**config.mk**
```make
export PLATFORM = asap7
export DESIGN_NAME = icache_refill_ctrl
export DESIGN_NICKNAME = d
export VERILOG_FILES = /design/src/rtl/bsg_vanilla_pkg.sv /design/src/rtl/icache_refill_ctrl_reorder_buf.sv /design/src/rtl/icache_refill_ctrl.sv
export SDC_FILE = /design/constraint.sdc
export NUM_CORES = 1
export LEC_CHECK = 0
export BUFFER_PORTS_ARGS = -buffer_cell BUFx2_ASAP7_75t_R
export CORE_MARGIN = 1.5
export CORE_UTILIZATION = 46
export CORNER = TC
export DETAILED_ROUTE_END_ITERATION = 10
export HOLD_SLACK_MARGIN = 12.0
export PLACE_DENSITY_LB_ADDON = 0.1
export SETUP_SLACK_MARGIN = 2.0
export SLEW_MARGIN = 20
export SYNTH_ARGS = -nofsm -noshare
export SYNTH_HDL_FRONTEND = slang
export SYNTH_HIERARCHICAL = 1
export SYNTH_MINIMUM_KEEP_SIZE = 0
export SYNTH_SLANG_ARGS = --single-unit
export TNS_END_PERCENT = 1
```
**constraint.sdc**
```tcl
# times in ps, capacitances in fF
create_clock -name clk_i -period 400 [get_ports clk_i]
set_input_delay 0 -clock clk_i [delete_from_list [all_inputs] [get_ports clk_i]]
set_output_delay 0 -clock clk_i [all_outputs]
set_load 0.5 [all_outputs]
```
**src/rtl/bsg_vanilla_pkg.sv**
```systemverilog
// Shared types for the vanilla core's icache refill path.
package bsg_vanilla_pkg;

    // Refill sequencer states.
    typedef enum logic [1:0] {
        IDLE   = 2'd0,
        REFILL = 2'd1,
        DONE   = 2'd2
    } icache_refill_state_e;

    // Widest word address any icache configuration in this core uses.
    localparam int unsigned icache_refill_addr_width_gp = 32;

    // One word-read request to the memory network.
    typedef struct packed {
        logic [icache_refill_addr_width_gp-1:0] addr;
    } icache_refill_req_s;

endpackage

```
**src/rtl/icache_refill_ctrl_reorder_buf.sv**
```systemverilog
// Reorder buffer for one icache block: words land by block offset in any
// order and are popped strictly in ascending offset order.
module icache_refill_reorder_buf #(
    parameter int unsigned els_p   = 4,
    parameter int unsigned width_p = 32,
    localparam int unsigned offset_width_lp = $clog2(els_p)
) (
    input  logic                       clk_i,
    input  logic                       reset_i,
    input  logic                       clear_i,
    input  logic                       wr_v_i,
    input  logic [offset_width_lp-1:0] wr_offset_i,
    input  logic [width_p-1:0]         wr_data_i,
    input  logic [offset_width_lp-1:0] rd_offset_i,
    input  logic                       pop_i,
    output logic                       rd_v_o,
    output logic [width_p-1:0]         rd_data_o
);

    logic [els_p-1:0]   valid_r;
    logic [width_p-1:0] data_r [els_p];

    // Valid bits: set on arrival, cleared on pop or at the start of a refill.
    always_ff @(posedge clk_i) begin
        if (reset_i || clear_i) begin
            valid_r <= '0;
        end else begin
            if (pop_i) begin
                valid_r[rd_offset_i] <= 1'b0;
            end
            if (wr_v_i) begin
                valid_r[wr_offset_i] <= 1'b1;
            end
        end
    end

    // Data array: no reset needed, every read is qualified by its valid bit.
    always_ff @(posedge clk_i) begin
        if (wr_v_i) begin
            data_r[wr_offset_i] <= wr_data_i;
        end
    end

    assign rd_v_o    = valid_r[rd_offset_i];
    assign rd_data_o = data_r[rd_offset_i];

`ifndef SYNTHESIS
    // A second response for an offset still held means the network duplicated a word.
    always_ff @(posedge clk_i) begin
        if (!reset_i && !clear_i && wr_v_i && valid_r[wr_offset_i]) begin
            $error("icache_refill_reorder_buf: response to already-valid offset %0d", wr_offset_i);
        end
    end
`endif

endmodule

```
**src/rtl/icache_refill_ctrl.sv**
```systemverilog
// icache block refill sequencer: issues one read per word of the missing
// block, accepts out-of-order responses, and writes the icache in order.
module icache_refill_ctrl
    import bsg_vanilla_pkg::*;
#(
    parameter int unsigned icache_tag_width_p           = 12,
    parameter int unsigned icache_entries_p             = 1024,
    parameter int unsigned icache_block_size_in_words_p = 4,
    localparam int unsigned pc_width_lp           = icache_tag_width_p + $clog2(icache_entries_p),
    localparam int unsigned block_offset_width_lp = $clog2(icache_block_size_in_words_p)
) (
    input  logic                             clk_i,
    input  logic                             reset_i,
    input  logic                             miss_v_i,
    input  logic [pc_width_lp-1:0]           miss_pc_i,
    output logic                             busy_o,
    output logic                             done_o,
    output logic                             req_v_o,
    output logic [pc_width_lp-1:0]           req_addr_o,
    input  logic                             req_ready_i,
    input  logic                             resp_v_i,
    input  logic [block_offset_width_lp-1:0] resp_offset_i,
    input  logic [31:0]                      resp_data_i,
    output logic                             icache_v_o,
    output logic                             icache_w_o,
    output logic [pc_width_lp-1:0]           icache_w_pc_o,
    output logic [31:0]                      icache_w_instr_o
);

    localparam int unsigned cnt_width_lp = block_offset_width_lp + 1;
    localparam logic [cnt_width_lp-1:0] block_size_lp  = cnt_width_lp'(icache_block_size_in_words_p);
    localparam logic [cnt_width_lp-1:0] last_offset_lp = cnt_width_lp'(icache_block_size_in_words_p - 1);
    localparam logic [cnt_width_lp-1:0] cnt_one_lp     = cnt_width_lp'(1);
    localparam logic [pc_width_lp-1:0]  offset_mask_lp = pc_width_lp'(icache_block_size_in_words_p - 1);

    icache_refill_state_e        state_r;
    logic [pc_width_lp-1:0]      base_r;
    logic [cnt_width_lp-1:0]     req_cnt_r;
    logic [cnt_width_lp-1:0]     wr_cnt_r;
    logic                        busy_r;
    logic                        done_r;
    logic                        req_v_r;
    logic [pc_width_lp-1:0]      req_addr_r;

    logic [pc_width_lp-1:0]      miss_base;
    logic [cnt_width_lp-1:0]     req_cnt_next;
    logic [cnt_width_lp-1:0]     wr_cnt_next;
    logic                        req_fire;
    logic                        in_refill;
    logic                        buf_wr_v;
    logic                        buf_clear;
    logic                        buf_rd_v;
    logic [31:0]                 buf_rd_data;
    logic                        icache_v;

    // Masking (not adding) keeps the offset arithmetic from ever carrying into the tag.
    assign miss_base    = miss_pc_i & ~offset_mask_lp;
    assign req_cnt_next = req_cnt_r + cnt_one_lp;
    assign wr_cnt_next  = wr_cnt_r + cnt_one_lp;
    assign req_fire     = req_v_r & req_ready_i;
    assign in_refill    = (state_r == REFILL);
    assign buf_wr_v     = in_refill & resp_v_i;
    assign buf_clear    = (state_r == IDLE) & miss_v_i;
    assign icache_v     = in_refill & buf_rd_v;

    icache_refill_reorder_buf #(
        .els_p   (icache_block_size_in_words_p),
        .width_p (32)
    ) reorder_buf (
        .clk_i       (clk_i),
        .reset_i     (reset_i),
        .clear_i     (buf_clear),
        .wr_v_i      (buf_wr_v),
        .wr_offset_i (resp_offset_i),
        .wr_data_i   (resp_data_i),
        .rd_offset_i (wr_cnt_r[block_offset_width_lp-1:0]),
        .pop_i       (icache_v),
        .rd_v_o      (buf_rd_v),
        .rd_data_o   (buf_rd_data)
    );

    // Refill FSM with request counter, write counter and registered handshake outputs.
    always_ff @(posedge clk_i) begin
        if (reset_i) begin
            state_r    <= IDLE;
            base_r     <= '0;
            req_cnt_r  <= '0;
            wr_cnt_r   <= '0;
            busy_r     <= 1'b0;
            done_r     <= 1'b0;
            req_v_r    <= 1'b0;
            req_addr_r <= '0;
        end else begin
            case (state_r)
                IDLE: begin
                    done_r <= 1'b0;
                    if (miss_v_i) begin
                        state_r    <= REFILL;
                        base_r     <= miss_base;
                        req_cnt_r  <= '0;
                        wr_cnt_r   <= '0;
                        busy_r     <= 1'b1;
                        req_v_r    <= 1'b1;
                        req_addr_r <= miss_base;
                    end
                end
                REFILL: begin
                    if (req_fire) begin
                        req_cnt_r <= req_cnt_next;
                        if (req_cnt_next == block_size_lp) begin
                            req_v_r <= 1'b0;
                        end else begin
                            req_addr_r <= base_r | pc_width_lp'(req_cnt_next[block_offset_width_lp-1:0]);
                        end
                    end
                    if (icache_v) begin
                        wr_cnt_r <= wr_cnt_next;
                        if (wr_cnt_r == last_offset_lp) begin
                            state_r <= DONE;
                            busy_r  <= 1'b0;
                            done_r  <= 1'b1;
                            req_v_r <= 1'b0;
                        end
                    end
                end
                DONE: begin
                    state_r <= IDLE;
                    done_r  <= 1'b0;
                end
                default: begin
                    state_r <= IDLE;
                    busy_r  <= 1'b0;
                    done_r  <= 1'b0;
                    req_v_r <= 1'b0;
                end
            endcase
        end
    end

    assign busy_o           = busy_r;
    assign done_o           = done_r;
    assign req_v_o          = req_v_r;
    assign req_addr_o       = req_addr_r;
    assign icache_v_o       = icache_v;
    assign icache_w_o       = icache_v;
    assign icache_w_pc_o    = icache_v ? (base_r | pc_width_lp'(wr_cnt_r[block_offset_width_lp-1:0])) : '0;
    assign icache_w_instr_o = icache_v ? buf_rd_data : '0;

`ifndef SYNTHESIS
    // Responses outside a refill, or for words never requested, indicate a network fault.
    always_ff @(posedge clk_i) begin
        if (!reset_i && resp_v_i) begin
            if (!in_refill) begin
                $error("icache_refill_ctrl: response dropped outside REFILL");
            end else if ({1'b0, resp_offset_i} >= req_cnt_r) begin
                $error("icache_refill_ctrl: response to unrequested offset %0d", resp_offset_i);
            end
        end
    end
`endif

endmodule

```
==> run metrics, run 1 <==
status finished, final reports clean; first-pass GRT wire length 5.08 mm; post-DP HPWL about 1.8 mm; min Tclk post-route ~390 ps; Arr. time, crit path 388 ps; crit-path max FO 27; CTS tree done; most common cell in the netlist DFFHQNx1; syn_area_per_cell 0.122 µm²; Routed Antenna Nets 0; total CTS buffers 17; Die Width about 20 µm; PwrDens 9840 mW/mm²; layout cell share with drive strength beyond 1 52.0%; Max clock buf depth 2; DRC 0; Yosys top cell by area DFFHQNx1; Synth Register Bits roughly 190; Pleak 160 nW; Placed Cells 1,290; peak supply drop approximately 0.0034 V; ANT cells 0; Cell Area, Placed 142 µm²; Critical Path Source Type flip-flop; CP Class flip-flop to output port; M3 wire len 1.55 mm; Area contributors post-synth DFFHQNx1 (40%), OA211x2 (8.3%), AO21x1 (8.0%), OA21x2 (7.9%), INVx1 (5.1%); Slew @ Worst Pin about 170 ps; Post-Route WL 3.20 mm; CTS Root Cell BUFx4; die height 20.1 µm; Finished Layout Cells 1,600; Primary FF master, synth DFFHQNx1; Clock Sinks 185; grt ovf 0; HP Class primary input to flip-flop; Final #Nets 1,522; MaxCap Viol Count 0; Core Box Area 291 µm²; vias in the first global route 10,235; per-cell routed wire length 2.00 µm; M4 wire len ~200 µm; Clock transition at path regs 19 ps; Distinct cells, synth 36; Setup crit end kind output port; htree depth 4; period utilization a little under 100%; syn_nets 1,166; WL M2 1.37 mm; sequential fraction of the synthesis area about two fifths; final setup fails 0; RSZ-0062 raised after global routing yes; pin count of the biggest net entering global routing between 60 and 70; Buffers on Ports between 100 and 150; final count of hold timing violations 0; WHS around 15 ps; Initial DRC Count 263; Synth top area share approximately 40%; commonest cells in the netlist DFFHQNx1 (185), INVx1 (156), AO21x1 (124), OA21x2 (104), OA211x2 (96); worst-skew pair later-pin latency 88 ps; Vias 10,908; total iterations of the first detailed-routing run 4; Final Max Slew Viols 0; clk_skew 7.45 ps; fmax ~2600 MHz; Worst EP required 400 ps; YS warnings 33; die footprint 406 µm²; Setup TNS 0 ps; footprint of the multi-input gates about 65 µm²; io pins 142; FF+latch area around 54 µm²; Filler cells 1,687; Initial Util 46.4%; Max-Slew Margin vs Limit 47.6%; Total Routing Usage GR a little under a tenth; Row Count 63; Design Area, Final 169 µm²; Post-synth ARST share 0%; Final GP Congestion roughly 0.54; vias per inst around 6.8; Area Growth Syn to Fin 25.0%; Synth Cell Area 135 µm²; Post-Syn Instances 1,105
==> where the power goes <==
| group | switching, W | internal, W | leakage [nW] |
|---|---|---|---|
| registers | 0.0000575 | 0.000741 | 42.1 |
| logic | 0.000163 | 0.000241 | 110 |
| clock network | 0.000237 | 0.000221 | 7.63 |
==> logic make-up (layout without fill, tap and decap cells) <==
kind of cell              after synthesis  in the layout  share of synthesized area (%)
AOI/OAI and AO/OA                     357            357                           27.3
buffers and inverters                 261            630                           12.1
DFF                                   185            185                           39.9
xor gates and xnor gates                2              2                          0.237
and+or+nand+nor                       300            300                           20.4
==> flip-flops by register name, indices dropped and copies added (netlist names) <==
register             flops
req_addr_o              22
base_r                  20
state_r                  2
wr_cnt_r                 3
busy_o                   1
req_v_o                  1
reorder_buf/valid_r      4
req_cnt_r                3
done_o                   1
reorder_buf/data_r     128
==> repair_timing <==
| item | in CTS | in global routing |
|---|---|---|
| pin swaps | 0 | 1 |
| setup buffers | 1 | 4 |
| gates resized for setup | 7 | 7 |
| hold buffers | 266 | 6 |
| hold endpoints to repair | 182 | 6 |
| gates cloned | 1 | 0 |
| setup endpoints to repair | 56 | 54 |
==> metal layers <==
metal | vias up | GRT usage, % | part of all wire, %
M5 | 0 | 2.23 | 2.6
M2 | 5905 | 22.8 | 43
M3 | 470 | 19.1 | 49
M6 | 0 | 0 | 0
M4 | 94 | 1.73 | 6.2
M1 | 4439 | - | -
M7 | - | 0 | 0
==> layout by cell type, fill, tap and decap left out, types with 2 or more instances in the layout <==
| cell | netlist | layout |
|---|---|---|
| BUFx2 | 58 | 412 |
| DFFHQNx1 | 185 | 185 |
| INVx1 | 156 | 154 |
| AO21x1 | 124 | 124 |
| OA21x2 | 104 | 104 |
| OA211x2 | 96 | 96 |
| NAND2x1 | 68 | 68 |
| AND2x2 | 57 | 57 |
| OR3x1 | 55 | 54 |
| NOR2x1 | 40 | 40 |
| AND4x1 | 34 | 34 |
| OR4x1 | 33 | 33 |
| AO21x2 | 18 | 18 |
| BUFx10 | 0 | 18 |
| BUFx3 | 23 | 18 |
| INVx2 | 4 | 5 |
| AND3x1 | 4 | 4 |
| AOI21x1 | 4 | 4 |
| INVx5 | 1 | 3 |
| AOI211x1 | 3 | 3 |
| OAI21x1 | 3 | 3 |
| CKINVDCx5p33 | 0 | 3 |
| INVx4 | 0 | 2 |
| OR3x2 | 1 | 2 |
| NAND2x2 | 2 | 2 |
| OA31x2 | 2 | 2 |
| AO31x2 | 2 | 2 |
| XNOR2x2 | 2 | 2 |
| INVx6 | 0 | 2 |
| INVx3 | 1 | 2 |
| BUFx12f | 3 | 2 |
| BUFx5 | 0 | 2 |
==> final timing paths <==
| path | from | endpoint | slack, ps | cells past startpoint |
|---|---|---|---|---|
| worst min register to register | busy_o | busy_o | 54 | 1 |
| worst max register to register | state_r[1] | req_addr_o[16] | 31 | 5 |
| worst max-delay path | wr_cnt_r[0] | icache_w_pc_o[4] | 12 | 10 |
| worst min-delay path | miss_pc_i[17] | req_addr_o[17] | 15 | 6 |
==> critical path: stages (launching register included) <==
cell      delay, ps
DFFHQNx1         69
INVx4            19
NAND2x1          13
OA211x2          27
AO21x1           22
INVx1            11
OR3x2            46
INVx4            19
BUFx12f          25
AND2x2           24
BUFx2            17
==> area by class of cell <==
type,instances,area share [%]
repair buffers,435,19.3
inverters,162,4.34
clock buffers,20,2.28
flip-flops and latches,185,32.0
clock inverters,12,1.56
multi-input cells,659,38.4
repair inverters,1,0.0345
well taps,126,2.18
==> per-stage QoR <==
| step | power (W) | setup slack (ps) | utilization (%) |
|---|---|---|---|
| final | 0.00166 | 11.8 | 58.0 |
| after detailed placement | 0.00115 | 45.1 | 48.6 |
| after global routing | 0.00171 | -2.73 | 58.0 |
| after CTS | 0.00166 | 0.289 | 57.6 |
| after global placement | 0.00115 | 46.1 | 48.6 |
| after floorplan | 0.00111 | 40.1 | - |
(Power assumes the default switching activity.)
==> inputs of run 2 (changes only) <==
Settings changed: PLACE_DENSITY set to 0.65, PLACE_DENSITY_LB_ADDON 0.1 to not set.
==> run metrics, run 2 (synthesis gave the netlist of run 1 again) <==
fmax ~2500 MHz; Pleak around 160 nW; min Tclk post-route 395 ps; Clock Sinks 185; Die Width roughly 20 µm; final setup fails 0; worst-skew pair later-pin latency 86 ps; critical path, cell by cell INVx4 > NAND2x1 > OA211x2 > AO21x1 > INVx1 > OR3x1 > INVx2 > BUFx16f > AND2x2 > BUFx2; CTS tree done; Setup crit end kind output port; most frequent cells in the layout BUFx2 (415), DFFHQNx1 (185), INVx1 (154); grt ovf 0; clk_skew ~5.4 ps; io pins ~140; PwrDens 10,100 mW/mm²; Max clock buf depth 2; peak supply drop 0.00376 V; Arr. time, crit path about 390 ps; Clock transition at path regs 18 ps; Slowest-stage cell, CP DFFHQNx1; die height roughly 20 µm; CP Class flip-flop to output port; post-DP HPWL 1.81 mm; Final WS setup 5.42 ps; HP Class primary input to flip-flop; Total Routing Usage GR a little under a tenth; Reg with most FFs reorder_buf/data_r; CP Buf/Inv Count 5; first-pass GRT wire length approximately 5 mm; die footprint 406 µm²; Initial DRC Count 296; vias in the first global route ~10,000; Slew @ Worst Pin 176 ps; Initial Util a little under half; commonest non-fill, non-tap cell in the layout BUFx2; status finished, final reports clean; Core Box Area 291 µm²; Final GP Congestion roughly 0.54; Post-Place Setup Slack ~46 ps; Final #Nets 1,524; vias per inst between 6 and 7; MaxCap Viol Count 0; total iterations of the first detailed-routing run 4; Area Growth Syn to Fin 24.5%; Worst EP required 400 ps; total CTS buffers 17; Buffers on Ports 139; DRC 0; htree depth 4; post-layout util 57.7%; Post-Route WL around 3.2 mm; pin count of the biggest net entering global routing 70; Routed Antenna Nets 0; CTS Root Cell BUFx4; Max-Slew Margin vs Limit a little under half; CP delay by family, top buffers and inverters; RSZ-0062 raised after global routing yes; Final Max Slew Viols 0; crit-path max FO 44; Setup TNS 0 ps; ANT cells 0; layout cell share with drive strength beyond 1 between 50% and 60%; period utilization between 90% and 100%; Row Count 63; Critical Path Source Type flip-flop; max incr delay on CP 70 ps; max reg flops 128; final count of hold timing violations 0; per-cell routed wire length 1.99 µm; Vias roughly 11,000
[run 2: what timing repair did]
action | in CTS | in global routing
setup endpoints to repair | 54 | 56
hold buffers | 265 | 11
setup buffers | 1 | 3
resized for setup | 6 | 8
cloned | 0 | 1
endpoints found under the hold margin | 182 | 11
pin swaps | 0 | 1
[run 2: final timing paths]
path / depth (start not counted) / from / slack [ps] / endpoint
setup / recovery: 10 / wr_cnt_r[0] / 5 / icache_w_instr_o[16]
hold / removal: 6 / miss_pc_i[8] / 15 / req_addr_o[8]
setup reg to reg: 7 / state_r[0] / 20 / reorder_buf/data_r[3][10]
hold reg to reg: 1 / busy_o / 54 / busy_o
[run 2: power breakdown]
group	leakage [nW]	internal, W	switching, W	total (W)
clock network	8.43	0.000277	0.000208	0.000485
logic	110	0.000245	0.000165	0.000410
registers	42.1	0.000742	0.0000582	0.000801
total	161	0.00126	0.000432	0.00170
[run 2: through the flow]
step / cell area, µm² / hold slack [ps] / std cells / total power (W)
finish: 168 / 15.4 / 1600 / 0.00170
floorplan: 135 / -3.53 / 1105 / 0.00111
CTS: 167 / 9.97 / 1585 / 0.00169
global route: 168 / 12.2 / 1600 / 0.00174
global placement: 142 / 30.4 / 1289 / 0.00115
detailed placement: 142 / 30.8 / 1289 / 0.00115
[run 2: worst min-delay path, cell delays in order]
cell and delay (ps):
BUFx2 13, BUFx2 16, BUFx2 17, AO21x1 13, OA211x2 21, AO21x2 19
[run 2: area by class of cell]
class	count	area, µm²
clock buffers	25	5.21
repair inverters	1	0.0583
fillers	1582	123
clock inverters	5	0.510
multi-input cells	659	64.8
repair buffers	437	32.7
inverters	162	7.29
well taps	126	3.67
flip-flops and latches	185	53.9
[run 2: metal layers]
metal	vias to the layer above	track usage, %	wire length [µm]
M2	5908	21.8	1300
M6	0	0	0
M3	580	18.7	1520
M7	-	0	0
M5	0	2.26	93
M1	4441	-	-
M4	99	2.18	260
==> inputs of run 3 (changes only) <==
Settings changed: SYNTH_HIERARCHICAL 1 to not set, SYNTH_MINIMUM_KEEP_SIZE 0 to not set.
==> run metrics, run 3 <==
final count of hold timing violations 0; pin count of the biggest net entering global routing 65; Worst EP required 400 ps; min Tclk post-route 379 ps; Synth Register Bits about 190; Setup TNS 0 ps; crit-path max FO 23; Clock Sinks 187; HP Class primary input to flip-flop; Row Count 60; layout cell share with drive strength beyond 1 52.0%; Reg with most FFs reorder_buf.data_r; commonest cells in the netlist DFFHQNx1 (187), NOR2x1 (142), AO21x1 (117), NAND2x1 (109), OA211x2 (109); Final GP Congestion about 0.53; Slew @ Worst Pin between 200 and 250 ps; ANT cells 0; status finished, final reports clean; Sw Share 26.1%; Synth top area share 43.3%; period utilization between 90% and 100%; clk_skew 6.53 ps; vias per inst 6.31; Setup crit end kind output port; Post-Place Setup Slack 63.3 ps; syn_area_per_cell 0.126 µm²; Finished Layout Cells 1,547; Area Growth Syn to Fin 30.6%; CTS Root Cell BUFx4; commonest non-fill, non-tap cell in the layout BUFx2; Initial DRC Count 179; YS warnings 1; CTS tree done; Buffers on Ports 139; sequential share of power between 40% and 50%; per-cell routed wire length 1.71 µm; PwrDens 10,600 mW/mm²; Routed Antenna Nets 0; Filler cells roughly 1,400; Total Routing Usage GR 8.15%; Synth Cell Area around 130 µm²; Arr. time, crit path 379 ps; total iterations of the first detailed-routing run 4; first-pass GRT wire length between 4 and 5 mm; Initial Util approximately 47%; Critical Path Source Type flip-flop; Final #Nets 1,475; Die Width 19.6 µm; CP Class flip-flop to output port; die footprint between 300 and 400 µm²; Area contributors post-synth DFFHQNx1 (43%), OA211x2 (10%), NOR2x1 (9.9%), AO21x1 (8.1%), NAND2x1 (7.6%); Pleak roughly 150 nW; Distinct cells, synth 28; max reg flops 128; Post-Route WL about 2.6 mm; Placed Cells 1,199; syn_nets 1,060; Final WS setup between 20 and 25 ps; io pins 142; worst-skew pair later-pin latency 87 ps; final setup fails 0; Max-Slew Margin vs Limit between 30% and 40%; Clock power frac 28.8%; most frequent cells in the layout BUFx2 (455), DFFHQNx1 (184), NOR2x1 (142); most common cell in the netlist DFFHQNx1; Vias a little under 10,000; Comb power frac 23.6%; Max clock buf depth 2; Pint 0.00129 W; grt ovf 0; die height 19.6 µm; Clock transition at path regs approximately 18 ps; Core Box Area 268 µm²; Final Max Slew Viols 0; htree depth 4; post-DP HPWL 1.57 mm; Primary FF master, synth DFFHQNx1; Yosys top cell by area DFFHQNx1; total CTS buffers 17; MaxCap Viol Count 0; peak supply drop 0.00525 V; Post-synth ARST share 0%; vias in the first global route 8,851; Post-Syn Instances approximately 1,000; switching pwr 0.000458 W; fmax around 2600 MHz; sequential fraction of the synthesis area a little over two fifths; DRC 0; RSZ-0062 raised after global routing no
==> run 3: stage by stage <==
step | cell area [µm²] | hold WS (ps) | utilization [%] | total power [W]
after floorplan | 126 | -5.29 | - | 0.00115
after global placement | 135 | 21.5 | 50.5 | 0.00118
after detailed placement | 135 | 21.5 | 50.5 | 0.00119
after CTS | 160 | -57.5 | 59.6 | 0.00174
after global routing | 165 | 12.3 | 61.5 | 0.00180
final | 165 | 15.2 | 61.5 | 0.00175
==> run 3: worst max-delay path, stage by stage, from the launching register on <==
cell	delay [ps]
DFFHQNx2	80
INVx1	32
AOI21x1	22
AND2x4	27
AOI21x1	21
INVx4	29
BUFx6f	36
OA21x2	23
BUFx2	19
==> run 3: worst paths after layout <==
path	from	end	slack [ps]	depth (start not counted)
min	resp_offset_i[0]	reorder_buf.valid_r[2]	15	7
min reg2reg	done_o	done_o	53	1
max reg2reg	state_r[0]	reorder_buf.data_r[2][23]	58	7
max	wr_cnt_r[1]	icache_w_instr_o[2]	21	8
==> run 3: power groups by stage <==
stage	Sequential, W	Clock [W]	Combinational, W
final	0.000835	0.000504	0.000413
after global routing	0.000842	0.000525	0.000436
after CTS	0.000836	0.000509	0.000399
after detailed placement	0.000855	0	0.000331
after global placement	0.000855	0	0.000328
after floorplan	0.000848	0	0.000298
==> run 3: timing repair <==
action / in CTS / in global routing
resized for setup: 2 / 2
gates cloned: 0 / 0
endpoints found under the setup margin: 17 / 17
hold endpoints to repair: 184 / 51
hold buffers: 247 / 69
setup buffers: 0 / 0
==> run 3: layout make-up <==
cell class              instances  area (µm²)  area share (%)
clock buffers                  23        5.03            3.06
flip-flops and latches        187        54.6            33.2
inverters                     106        4.75            2.89
well taps                     120        3.50            2.13
clock inverters                 9        1.44           0.877
repair buffers                472        35.1            21.3
multi-input cells             630        60.2            36.6
==> run 3: cells by family (layout without fill, tap and decap cells) <==
logic type / Yosys count / after routing / synth area share, %
AND/OR/NAND/NOR: 315 / 315 / 22.1
AO/OA/AOI/OAI: 313 / 313 / 25.4
flip-flops: 187 / 187 / 43.3
buffers and inverters: 182 / 610 / 8.99
XOR/XNOR: 2 / 2 / 0.254
==> run 3: metal layers <==
metal | vias up | routed length (µm) | GRT usage, %
M3 | 403 | 1280 | 16.4
M4 | 105 | 168 | 2.18
M2 | 5142 | 1110 | 18.7
M5 | 0 | 93 | 2.51
M7 | - | 0 | 0
M1 | 4115 | - | -
M6 | 0 | 0 | 0
